--- src/rtl/writeback_unit.sv ---
// Final writeback stage of the dual-pipe SPU: qualifies and registers both
// register-file writes, tracks pending writes in a scoreboard and counts retirements.
module writeback_unit #(
  parameter int unsigned REG_COUNT = 128,
  parameter int unsigned DATA_W    = 128,
  parameter int unsigned ADDR_W    = 7,
  parameter int unsigned CNT_W     = 32
) (
  input  logic              clk,
  input  logic              reset,
  // Pipe 1 final-stage outputs
  input  logic              regWriteEnable_in1,
  input  logic [DATA_W-1:0] result_in1,
  input  logic [ADDR_W-1:0] readRegisterRT_in1,
  input  logic [2:0]        latency_in1,
  // Pipe 2 final-stage outputs
  input  logic              regWriteEnable_in2,
  input  logic [DATA_W-1:0] result_in2,
  input  logic [ADDR_W-1:0] readRegisterRT_in2,
  input  logic [2:0]        latency_in2,
  // Issue-side scoreboard lookup
  input  logic              issue_valid,
  input  logic [ADDR_W-1:0] issue_rt,
  input  logic [ADDR_W-1:0] issue_ra,
  input  logic [ADDR_W-1:0] issue_rb,
  input  logic [ADDR_W-1:0] issue_rc,
  input  logic              issue_rt_we,
  output logic              stall,
  // Register-file write ports
  output logic              wb_we1,
  output logic [ADDR_W-1:0] wb_addr1,
  output logic [DATA_W-1:0] wb_data1,
  output logic              wb_we2,
  output logic [ADDR_W-1:0] wb_addr2,
  output logic [DATA_W-1:0] wb_data2,
  // Status
  output logic              latency_err,
  output logic [CNT_W-1:0]  retire_count
);

  logic                 v1, v2;
  logic                 collision;
  logic                 lat_bad;
  logic                 issue_set;

  logic                 wb_we1_q, wb_we1_d;
  logic                 wb_we2_q, wb_we2_d;
  logic [ADDR_W-1:0]    wb_addr1_q, wb_addr1_d;
  logic [ADDR_W-1:0]    wb_addr2_q, wb_addr2_d;
  logic [DATA_W-1:0]    wb_data1_q, wb_data1_d;
  logic [DATA_W-1:0]    wb_data2_q, wb_data2_d;
  logic [REG_COUNT-1:0] sb_q, sb_d;
  logic                 latency_err_q, latency_err_d;
  logic [CNT_W-1:0]     retire_cnt_q, retire_cnt_d;

  // A write is only legal once the producing pipe reports zero remaining latency.
  assign v1 = regWriteEnable_in1 && (latency_in1 == 3'd0);
  assign v2 = regWriteEnable_in2 && (latency_in2 == 3'd0);

  assign lat_bad = (regWriteEnable_in1 && (latency_in1 != 3'd0)) ||
                   (regWriteEnable_in2 && (latency_in2 != 3'd0));

  // Pipe 2 holds the younger instruction, so it wins a same-register collision.
  assign collision = v1 && v2 && (readRegisterRT_in1 == readRegisterRT_in2);

  // Registered scoreboard only; this cycle's writebacks are not bypassed.
  assign stall = issue_valid &&
                 (sb_q[issue_ra] || sb_q[issue_rb] || sb_q[issue_rc] ||
                  (issue_rt_we && sb_q[issue_rt]));

  assign issue_set = issue_valid && issue_rt_we && !stall;

  always_comb begin
    wb_we1_d   = v1 && !collision;
    wb_we2_d   = v2;
    wb_addr1_d = readRegisterRT_in1;
    wb_addr2_d = readRegisterRT_in2;
    wb_data1_d = result_in1;
    wb_data2_d = result_in2;
  end

  always_comb begin
    sb_d = sb_q;
    if (v1) begin
      sb_d[readRegisterRT_in1] = 1'b0;
    end
    if (v2) begin
      sb_d[readRegisterRT_in2] = 1'b0;
    end
    // Applied after the clears so a same-index set survives.
    if (issue_set) begin
      sb_d[issue_rt] = 1'b1;
    end
  end

  always_comb begin
    latency_err_d = latency_err_q || lat_bad;
    retire_cnt_d  = retire_cnt_q + CNT_W'(v1) + CNT_W'(v2);
  end

  always_ff @(posedge clk) begin
    if (reset) begin
      wb_we1_q      <= 1'b0;
      wb_we2_q      <= 1'b0;
      wb_addr1_q    <= '0;
      wb_addr2_q    <= '0;
      wb_data1_q    <= '0;
      wb_data2_q    <= '0;
      sb_q          <= '0;
      latency_err_q <= 1'b0;
      retire_cnt_q  <= '0;
    end else begin
      wb_we1_q      <= wb_we1_d;
      wb_we2_q      <= wb_we2_d;
      wb_addr1_q    <= wb_addr1_d;
      wb_addr2_q    <= wb_addr2_d;
      wb_data1_q    <= wb_data1_d;
      wb_data2_q    <= wb_data2_d;
      sb_q          <= sb_d;
      latency_err_q <= latency_err_d;
      retire_cnt_q  <= retire_cnt_d;
    end
  end

  assign wb_we1       = wb_we1_q;
  assign wb_we2       = wb_we2_q;
  assign wb_addr1     = wb_addr1_q;
  assign wb_addr2     = wb_addr2_q;
  assign wb_data1     = wb_data1_q;
  assign wb_data2     = wb_data2_q;
  assign latency_err  = latency_err_q;
  assign retire_count = retire_cnt_q;

endmodule

--- config.mk ---
export PLATFORM = asap7
export DESIGN_NAME = writeback_unit
export DESIGN_NICKNAME = d
export VERILOG_FILES = /design/src/rtl/writeback_unit.sv
export SDC_FILE = /design/constraint.sdc
export NUM_CORES = 1
export LEC_CHECK = 0
export ABC_AREA = 1
export ABC_CLOCK_PERIOD_IN_PS = 340
export BUFFER_PORTS_ARGS = -buffer_cell BUFx2_ASAP7_75t_R
export CELL_PAD_IN_SITES_DETAIL_PLACEMENT = 1
export CELL_PAD_IN_SITES_GLOBAL_PLACEMENT = 1
export CORE_MARGIN = 2
export CORE_UTILIZATION = 28
export CORNER = BC
export DETAILED_ROUTE_END_ITERATION = 10
export PLACE_DENSITY = 0.65
export SETUP_SLACK_MARGIN = 20.0
export SLEW_MARGIN = 5
export SYNTH_ARGS = -nofsm -noshare
export SYNTH_HDL_FRONTEND = slang
export SYNTH_SLANG_ARGS = --single-unit
--- constraint.sdc ---
# times in ps, capacitances in fF
create_clock -name clk -period 340 [get_ports clk]
set_input_delay 34 -clock clk [delete_from_list [all_inputs] [get_ports clk]]
set_output_delay 34 -clock clk [all_outputs]
set_load 2 [all_outputs]
After elaboration in Yosys (flattened, before gate mapping)

Index checks and enable logic that the tools add are counted.

Add/sub/neg operators: 2
Order comparisons: 9
Eq/ne operators: 1
Muxes and demuxes: 17
Bitwise operators: 5
Reduce and logical (&&, ||, !) cells: 25

Operators with widths:

| cell                                                                                | count |
|---|---|
| 128-bit two-way mux                                                                 | 3 |
| 128-bit AND                                                                         | 2 |
| 128-bit inverter                                                                    | 2 |
| 128-bit OR                                                                          | 1 |
| 32-bit by 1-bit adder with 32-bit output                                            | 2 |
| 7-bit by 8-bit < comparator with 1-bit output, second input constant                | 6 |
| 1-bit binary-select mux with 7-bit select                                           | 4 |
| 1-bit demux with 7-bit select                                                       | 3 |
| 7-bit by 1-bit greater-or-equal comparator with 1-bit output, second input constant | 3 |
| 1-bit logical AND                                                                   | 14 |
| 7-bit equality test                                                                 | 1 |
| 1-bit two-way mux                                                                   | 7 |
| 3-bit logical NOT                                                                   | 2 |
| 3-bit nonzero test                                                                  | 2 |
| 1-bit logical OR                                                                    | 5 |
| 1-bit logical NOT                                                                   | 2 |

Register bits after elaboration: 433
Bits of input ports: 310
Output and inout bits: 306
Logic and storage cells: 68

Logic depth before layout (Yosys ltp)

Gate-level depths: netlist of the first run.

Word-level depth: 11
Mapped depth: 18
Gate-level depth less buffers: 14

Least setup slack after synthesis of the first run

Ideal clock, no wire load.

Path type: input-to-reg
Start: input latency_in1[2]
End: register retire_cnt_q[31] (netlist: retire_count[31])
Setup time: 15.1 ps
Arrival: 286.2 ps
Data required time: 324.9 ps
Slack: 38.7 ps
Stages on the path: 14
Path buffers: 1
Cell sequence: OR3x1 -> NOR2x1 -> BUFx2 -> FAx1 -> NOR2x1 -> NAND2x1 -> NOR2x1 -> AND2x2 -> INVx1 -> NOR2x1 -> NAND2x1 -> NOR2x1 -> AOI21x1 -> OA21x2

Longest elaborated chain between the ends: 4

RTL lines:

| element                                                | line | source |
|---|---|---|
| start: declaration                                     | 15   | `input logic [2:0] latency_in1,` |
| 3-bit logical NOT                                      | 57   | `assign v1 = regWriteEnable_in1 && (latency_in1 == 3'd0);` |
| 1-bit logical AND                                      | 57   |  |
| 32-bit by 1-bit adder with 32-bit output (2 in series) | 98   | `retire_cnt_d = retire_cnt_q + CNT_W'(v1) + CNT_W'(v2);` |
| end signal: assignment                                 | 121  | `retire_cnt_q <= retire_cnt_d;` |
| end: declaration                                       | 54   | `logic [CNT_W-1:0] retire_cnt_q, retire_cnt_d;` |

Every way passes these cells.
A chain may end at the register's enable or synchronous reset.

Final worst setup path of the first run

Start: register sb_q[66]
End: output stall

Longest elaborated chain between the ends: 6
Elaborated cells between the ends (all ways): 13
Classes of those cells: 8 x mux; 5 x reduce/logical

RTL lines:

| element                                   | line | source |
|---|---|---|
| start: declaration                        | 52   | `logic [REG_COUNT-1:0] sb_q, sb_d;` |
| start signal: assignment                  | 109  | `sb_q <= '0;` |
| start signal: assignment                  | 119  | `sb_q <= sb_d;` |
| 1-bit binary-select mux with 7-bit select | 68   | `(sb_q[issue_ra] \|\| sb_q[issue_rb] \|\| sb_q[issue_rc] \|\|` |
| 1-bit two-way mux (implied by the code)   | 68   |  |
| 1-bit logical OR (2 in series)            | 68   |  |
| 1-bit logical OR (*)                      | 68   |  |
| 1-bit logical AND (*)                     | 67   | `assign stall = issue_valid &&` |
| end: declaration                          | 28   | `output logic stall,` |

Mark *: on every way between the ends. The rest lies on a longest branch, timed or not. The select of a mux whose other input is x is not followed.

==> flow_summary.ini, run 1 <==
[outcome]
outcome = completed

[yosys]
yosysTopAreaCellShare_pct = 33.5
synthTopCellsByArea = DFFHQNx1 (33%), AOI21x1 (9.2%), AND2x2 (8.0%)
postSynthCellCount = 3029
synth.ff_latch_count = 433
netlist_area_um2 = 377
yosysTopAreaCell = DFFHQNx1
ys.flop_type = DFFHQNx1
yosys_warnings = 1
ys_seq_area_share_pct = 33.5
avgSynthCellArea_um2 = 0.124
synth.most_common_cell = INVx1
ys_top_cells_by_count = INVx1 (442), DFFHQNx1 (433), AND2x2 (344)
synthArstFlopShare_pct = 0
syn_nets = 3340
ys_types = 35

[cells_and_area]
antenna_cells = 0
synthToLayoutAreaGrowth_pct = 31.7
layout-drive-gt1-share_pct = 46.6
fillCellCount = 8353
nNetsFinal = 4708
final_cells = 4751

[setup_path]
start_kind = flip-flop
cp.arrival_ps = 287
required_ps = 306
cp-end-kind = output pin
timing_worst_setup_path_type = reg2out
crit_fanout = 3
r2r_setup_slack_ps = 36

[place]
io_buffers = 615
dp_hpwl_mm = 12.0
gp_congestion = 0.624
place_inst = 3888

[global_routing]
grt_pass1_vias = 32089
grt_use_total_pct = 11.9
grt_pass1_wl_mm = 23.5
globalRoute.totalOverflow = 0
grt_max_degree = 90

[clocking]
cts_buffers = 23
cts.sinks = 433
clkTransAtPathRegs_ps = 20
cts_root_buffer = BUFx8
cts_buffer_depth = 3
cts_tree = done
clk_latency_ps = 77
htree_levels = 1

[floorplan]
num_rows = 135
ios = 616
die_w_um = 40.7
fp.dieArea_mm2 = 0.00166
core_area_mm2 = 0.00133
start_util_pct = 28.3
fp.dieH_um = 40.7

[sta]
hold_viol_final = 0
drv_slew = 0
rsz0062_at_grt = yes
skew_ps = 10.2
worst_pin_slew_ps = 220
setup_violations = 0
period_share_pct = 94.4
max_freq_mhz = 3120
setup_tns_ps = 0
post-route-min-period_ps = 321
slew_headroom_pct = 31.1

[route]
vias = 35180
wire_per_inst_um = 3.62
wirelength_mm = 17.2
drc_errors = 0
first_pass_iters = 5
drt.antenna.violating_nets = 0
first_iter_violations = 849
vias_per_cell = 7.40

[pwr]
ir_drop_mv = 6.17
p_leak_nw = 304
power.density_mw_per_mm2 = 9270

[job]
cap_violations = 0

[hold_path]
hp-class = in2reg
## final cells by class
class / count / area (um2) / area share [%]
sequential: 433 / 127 / 25.5
multi-input combinational: 1938 / 210 / 42.3
clock inverter: 10 / 1.90 / 0.382
inverter: 453 / 20.7 / 4.17
tap: 338 / 9.86 / 1.98
clock buffer: 31 / 8.91 / 1.79
timing repair buffer: 1548 / 119 / 23.9
## cell usage in the layout (no fill, tap or decap), drive strengths merged, types with 48 or more instances in the layout
| master | Yosys | routed |
|---|---|---|
| BUF | 205 | 1579 |
| INV | 453 | 459 |
| DFFHQN | 433 | 433 |
| AND2 | 344 | 344 |
| AOI21 | 299 | 299 |
| NAND2 | 294 | 294 |
| NOR2 | 250 | 250 |
| OAI21 | 178 | 178 |
| NAND3 | 144 | 144 |
| AO21 | 132 | 132 |
| AO221 | 128 | 128 |
| AND3 | 69 | 69 |
| AOI211 | 48 | 48 |
## worst max-delay path, cell delays in order (launching register included)
cell and delay, ps:
DFFHQNx1 51, INVx1 23, NOR2x1 13, NOR2x1 13, OAI21x1 12, AOI21x1 10, OAI21x1 15, AOI21x1 13
OAI21x1 15, NAND3x1 11, OA21x2 19, BUFx3 14
## worst paths after layout
kind                                                   from                          end  cells past startpoint
worst max register to register          sb_q[66]$_SDFF_PP0_          sb_q[73]$_SDFF_PP0_                     15
worst max-delay path                    sb_q[66]$_SDFF_PP0_                        stall                     11
worst min register to register  retire_count[27]$_SDFF_PP0_  retire_count[27]$_SDFF_PP0_                      1
worst min-delay path                         result_in2[76]      wb_data2[76]$_SDFF_PP0_                      5
## through the flow
step / utilization [%] / hold WS [ps] / worst slack (ps) / instance area [um2] / total power, mW
finish: 37.2 / 2.61 / 19.2 / 497 / 4.60
global route: 37.2 / 0.358 / 7.33 / 497 / 4.69
CTS: 37.2 / -9.76 / 19.0 / 496 / 4.58
detailed placement: 31.8 / 40.0 / 15.4 / 424 / 2.90
global placement: 31.8 / 39.5 / 15.3 / 424 / 2.90
floorplan: - / 34.0 / 38.7 / 377 / 2.66
## what timing repair did
| item | in CTS | in global routing |
|---|---|---|
| pin swaps | 15 | 8 |
| setup buffers | 25 | 1 |
| hold buffers | 792 | 4 |
| endpoints found under the setup margin | 1 | 1 |
| resized for setup | 63 | 3 |
| hold endpoints to repair | 281 | 4 |
## where the power goes
| group | switching [mW] | internal [mW] |
|---|---|---|
| combinational | 0.609 | 0.475 |
| clock | 0.763 | 0.769 |
| sequential | 0.0317 | 1.96 |
| total | 1.40 | 3.20 |
## sequential cells by signal (all words and copies together), names as in the netlist
name / count
latency_err: 1
retire_count: 32
sb_q: 128
wb_addr1: 7
wb_addr2: 7
wb_data1: 128
wb_data2: 128
wb_we1: 1
wb_we2: 1
## per-layer routing
| metal | routed length [um] | vias to the layer above | global-route usage [%] |
|---|---|---|---|
| M4 | 2550 | 430 | 6.31 |
| M7 | 0 | - | 0 |
| M5 | 878 | 4 | 3.64 |
| M1 | - | 12539 | - |
| M2 | 6070 | 19293 | 25.6 |
| M6 | 0 | 0 | 0 |
| M3 | 7700 | 2914 | 22.9 |
## cell families after synthesis
kind of cell | Yosys count | synth area share (%)
adder cells (fa/ha/maj) | 1 | 0.0541
XOR/XNOR | 7 | 0.298
AND/OR/NAND/NOR | 1123 | 29.7
buffers and inverters | 658 | 10.8
AO/OA/AOI/OAI | 807 | 25.6
flip-flops | 433 | 33.5
Note: power is estimated with default switching activity, not from simulation.
==> run 2, diff against run 1 <==
RECOVER_POWER = 25   (was not set)
==> flow_summary.ini, run 2 (synthesis results as in run 1) <==
[outcome]
violations = max-slew violations
outcome = finished with violations

[global_routing]
grt_pass1_vias = 32089
globalRoute.totalOverflow = 0
top_usage_layer = M2
use_m2_pct = 25.6
grt_use_total_pct = 11.9
m4_usage_pct = 6.31
grt_pass1_wl_mm = 23.5
m3_usage_pct = 22.9
grt_max_degree = 90

[sta]
skew_ps = 10.5
rsz0062_at_grt = yes
max_freq_mhz = 3120
slew_headroom_pct = -15.0
setup_tns_ps = 0
setup_violations = 0
post-route-min-period_ps = 321
period_share_pct = 94.3
hold_viol_final = 0
drv_slew = 63
worst_pin_slew_ps = 368

[floorplan]
fp.dieArea_mm2 = 0.00166
core_area_mm2 = 0.00133
ios = 616
num_rows = 135
die_w_um = 40.7
fp.dieH_um = 40.7
start_util_pct = 28.3

[clocking]
cts_root_buffer = BUFx8
cts_buffers = 23
clkTransAtPathRegs_ps = 21
cts.sinks = 433
htree_levels = 1
cts_tree = done
clk_latency_ps = 77
cts_buffer_depth = 3

[cells_and_area]
layout-drive-gt1-share_pct = 46.6
nNetsFinal = 4708
final_cell_mix = BUFx2 (1,418), DFFHQNx1 (413), INVx1 (401)
synthToLayoutAreaGrowth_pct = 31.6
final_cells = 4751
antenna_cells = 0
layout_commonest_cell = BUFx2
fillCellCount = 8354

[route]
wire_per_inst_um = 3.62
first_iter_violations = 841
first_pass_iters = 5
drt.antenna.violating_nets = 0
drc_errors = 0
vias_per_cell = 7.40
wirelength_mm = 17.2
routedLengthm2_mm = 6.09
wl_m3_mm = 7.71
vias = 35157
route.m4.wl_mm = 2.54

[setup_path]
cp-end-kind = output pin
required_ps = 306
cp.arrival_ps = 287
start_kind = flip-flop
timing_worst_setup_path_type = reg2out
crit_fanout = 3
ff2ff_path_depth = 16

[pwr]
switching_share_pct = 30.5
p_int_mw = 3.20
p_leak_nw = 304
switching_power_mw = 1.40
p_clk_share_pct = 33.3
seqPwrFrac_pct = 43.1
power.density_mw_per_mm2 = 9280
comb_power_share_pct = 23.6
ir_drop_mv = 6.16

[hold_path]
hp-class = in2reg
hold_path_depth = 5

[place]
dp_hpwl_mm = 12.0
place_inst = 3888
gp_congestion = 0.624
io_buffers = 615

[job]
cap_violations = 0
run 2: cell count changes in the layout (fill, tap and decap cells not counted):
cell	previous run	this run
BUFx3	85	82
BUFx6f	51	47
INVx1	400	401
BUFx2	1410	1418
INVx3	9	8
BUFx4	1	0
run 2: power by group through the flow:
stage / combinational (mW) / sequential, mW / clock [mW]
5_1_grt: 1.12 / 1.99 / 1.58
4_1_cts: 1.06 / 1.99 / 1.53
3_5_place_dp: 0.851 / 2.05 / 0
3_3_place_gp: 0.850 / 2.05 / 0
6_report: 1.09 / 1.99 / 1.53
2_1_floorplan: 0.619 / 2.04 / 0
run 2: final timing paths:
kind                                      end                   startpoint  slack [ps]
setup / recovery                        stall          sb_q[66]$_SDFF_PP0_          19
hold / removal        wb_data2[76]$_SDFF_PP0_               result_in2[76]           2
setup reg to reg          sb_q[73]$_SDFF_PP0_          sb_q[61]$_SDFF_PP0_          36
hold reg to reg   retire_count[27]$_SDFF_PP0_  retire_count[27]$_SDFF_PP0_          40
run 2: critical path: stages (launching register included):
cell and delay [ps]:
DFFHQNx1 51, INVx1 23, NOR2x1 13, NOR2x1 13, OAI21x1 12, AOI21x1 10
OAI21x1 15, AOI21x1 13, OAI21x1 15, NAND3x1 11, OA21x2 19, BUFx3 14
run 2: layout make-up:
type | count | area, um2 | area share, %
multi-input combinational | 1938 | 210 | 42.4
clock inverter | 10 | 1.90 | 0.382
tap | 338 | 9.86 | 1.99
clock buffer | 31 | 8.91 | 1.79
sequential | 433 | 127 | 25.5
timing repair buffer | 1548 | 118 | 23.8
inverter | 453 | 20.7 | 4.17
run 2: what timing repair did:
item | 4_1_cts | 5_1_grt
setup buffers | 25 | 1
endpoints found under the setup margin | 1 | 1
hold endpoints to repair | 281 | 4
hold buffers | 792 | 4
gates resized for setup | 63 | 3
pin swaps | 15 | 8
run 2: routing by layer:
layer / vias to the layer above / share of wire (%)
M7: - / 0
M6: 0 / 0
M5: 2 / 5.0
M4: 416 / 15
M3: 2885 / 45
M2: 19315 / 35
M1: 12539 / -
run 2: metrics by stage:
stage          area, um2  util, %  hold slack [ps]  power, mW  setup WS, ps
2_1_floorplan        377        -             34.0       2.66          38.7
3_3_place_gp         424     31.8             39.5       2.90          15.3
3_5_place_dp         424     31.8             40.0       2.90          15.4
4_1_cts              496     37.2            -9.76       4.58          19.0
5_1_grt              496     37.2            0.358       4.69          7.33
6_report             496     37.2             2.20       4.61          19.4
==> run 3, diff against run 2 <==
ABC_AREA = not set   (was 1)
PLACE_DENSITY = not set   (was 0.65)
PLACE_DENSITY_LB_ADDON = 0.3   (was not set)
==> flow_summary.ini, run 3 <==
[sta]
hold_slack_ps = -0.263
setup_violations = 8
max_freq_mhz = 2820
post-route-min-period_ps = 354
period_share_pct = 104
drv_slew = 0
setup_slack_ps = -14.5
skew_ps = 11.2
setup_tns_ps = -27.5
worst_pin_slew_ps = 241
hold_viol_final = 1
rsz0062_at_grt = yes
slew_headroom_pct = 24.6

[cells_and_area]
nNetsFinal = 4588
utilization_pct = 40.9
layout_commonest_cell = BUFx2
antenna_cells = 0
final_cell_mix = BUFx2 (1,549), DFFHQNx1 (415), INVx1 (402)
synthToLayoutAreaGrowth_pct = 44.0
layout-drive-gt1-share_pct = 56.4

[route]
route.m4.wl_mm = 1.96
vias_per_cell = 7.39
wirelength_mm = 16.0
wl_m3_mm = 7.72
routedLengthm2_mm = 5.59
drt.antenna.violating_nets = 0
top_layer = M7
first_pass_iters = 5
vias = 34037
first_iter_violations = 840
wire_per_inst_um = 3.47
drc_errors = 0

[setup_path]
required_ps = 306
cp.arrival_ps = 320
cp-end-kind = output pin
timing_worst_setup_path_type = reg2out
start_kind = flip-flop
crit_fanout = 3

[floorplan]
fp.dieH_um = 37.9
num_rows = 124
core_area_mm2 = 0.00113
start_util_pct = 28.4
ios = 616
fp.dieArea_mm2 = 0.00144
die_w_um = 37.9

[yosys]
postSynthCellCount = 2678
ys_top_cells_by_count = DFFHQNx1 (433), INVx1 (416), AND2x2 (340)
synth.most_common_cell = DFFHQNx1
ys.flop_type = DFFHQNx1
ys_seq_area_share_pct = 39.2
yosysTopAreaCellShare_pct = 39.2
netlist_area_um2 = 322
yosys_warnings = 1
synthArstFlopShare_pct = 0
avgSynthCellArea_um2 = 0.120
ys_types = 36
synthTopCellsByArea = DFFHQNx1 (39%), AND2x2 (9.2%), NAND2x1 (6.7%)
yosysTopAreaCell = DFFHQNx1
syn_nets = 2989
synth.ff_latch_count = 433

[place]
gp_congestion = 0.637
io_buffers = 615
dp_hpwl_mm = 10.4

[global_routing]
grt_pass1_wl_mm = 20.3
grt_max_degree = 46
globalRoute.totalOverflow = 0
grt_use_total_pct = 11.8
grt_pass1_vias = 29543

[clocking]
clk_latency_ps = 80
cts_tree = done
cts_buffer_depth = 3
htree_levels = 1
clkTransAtPathRegs_ps = 27
cts_buffers = 25
cts.sinks = 433
cts_root_buffer = BUFx8

[pwr]
power.density_mw_per_mm2 = 9820
ir_drop_mv = 4.44
p_leak_nw = 304

[job]
cap_violations = 0

[outcome]
outcome = finished with violations
violations = negative hold slack, negative setup slack

[hold_path]
hp-class = in2reg
## run 3: changes by cell type in the layout (fill, tap and decap cells not counted), sizes merged, moves of 63 or more
| cell | before | now |
|---|---|---|
| AO21 | 132 | 195 |
| BUF | 1579 | 1785 |
| AOI21 | 299 | 6 |
| NAND3 | 144 | 4 |
| OAI21 | 178 | 8 |
| OA211 | 3 | 176 |
## run 3: kinds of logic after synthesis
group                    Yosys count  share of synthesized area, %
AND/OR/NAND/NOR                 1038                          28.7
AO/OA/AOI/OAI                    598                          21.5
buffers and inverters            592                          9.65
flip-flops                       433                          39.2
XOR/XNOR                          16                         0.806
adder cells (fa/ha/maj)            1                        0.0634
## run 3: what timing repair did
action,in CTS,in global routing
gates cloned,0,12
hold buffers,732,193
pin swaps,16,7
endpoints found under the setup margin,3,72
endpoints found under the hold margin,273,144
gates resized for setup,32,23
setup buffers,20,15
## run 3: path summary, 6_finish.rpt
path                               start                          end  slack, ps  cells past startpoint
max                 sb_q[124]$_SDFF_PP0_                        stall        -14                     10
min                       result_in1[60]      wb_data1[60]$_SDFF_PP0_       -0.3                      5
max reg2reg          sb_q[66]$_SDFF_PP0_         sb_q[126]$_SDFF_PP0_         -4                     13
min reg2reg  retire_count[29]$_SDFF_PP0_  retire_count[29]$_SDFF_PP0_         42                      1
## run 3: through the flow
stage	instance area [um2]	power (mW)	setup WS (ps)	cells
after global placement	379	2.72	-37.3	3589
final	463	4.55	-14.5	4607
after detailed placement	379	2.72	-39.6	3589
after CTS	446	4.46	-19.5	4387
after global routing	463	4.64	-24.1	4607
after floorplan	322	2.46	-61.3	2678
## run 3: routing by layer
metal / global-route usage [%] / vias up
M7: 0 / -
M6: 0 / 4
M5: 2.96 / 6
M4: 4.28 / 507
M3: 24.0 / 2844
M2: 25.8 / 18583
M1: - / 12093
## run 3: cell type report
class	instances	area [um2]
Inverter	416	18.4
Sequential cell	433	127
Clock inverter	9	1.04
Multi-Input combinational cell	1653	165
Tap cell	311	9.07
Timing Repair Buffer	1748	133
Fill cell	7623	668
Clock buffer	37	9.91
## run 3: worst max-delay path: stages, from the launching register on
cell      delay, ps
DFFHQNx1         45
INVx1            15
OA211x2          24
OR4x1            27
OA211x2          28
NAND3x1          14
AND4x1           25
AND3x4           22
INVx2             6
OA31x2           17
BUFx3            15
## run 3: report_power, final
part	total (mW)	switching, mW	leakage, nW	internal (mW)
clock network	1.60	0.755	10.4	0.842
registers	1.98	0.0270	70.8	1.96
logic	0.966	0.459	223	0.507
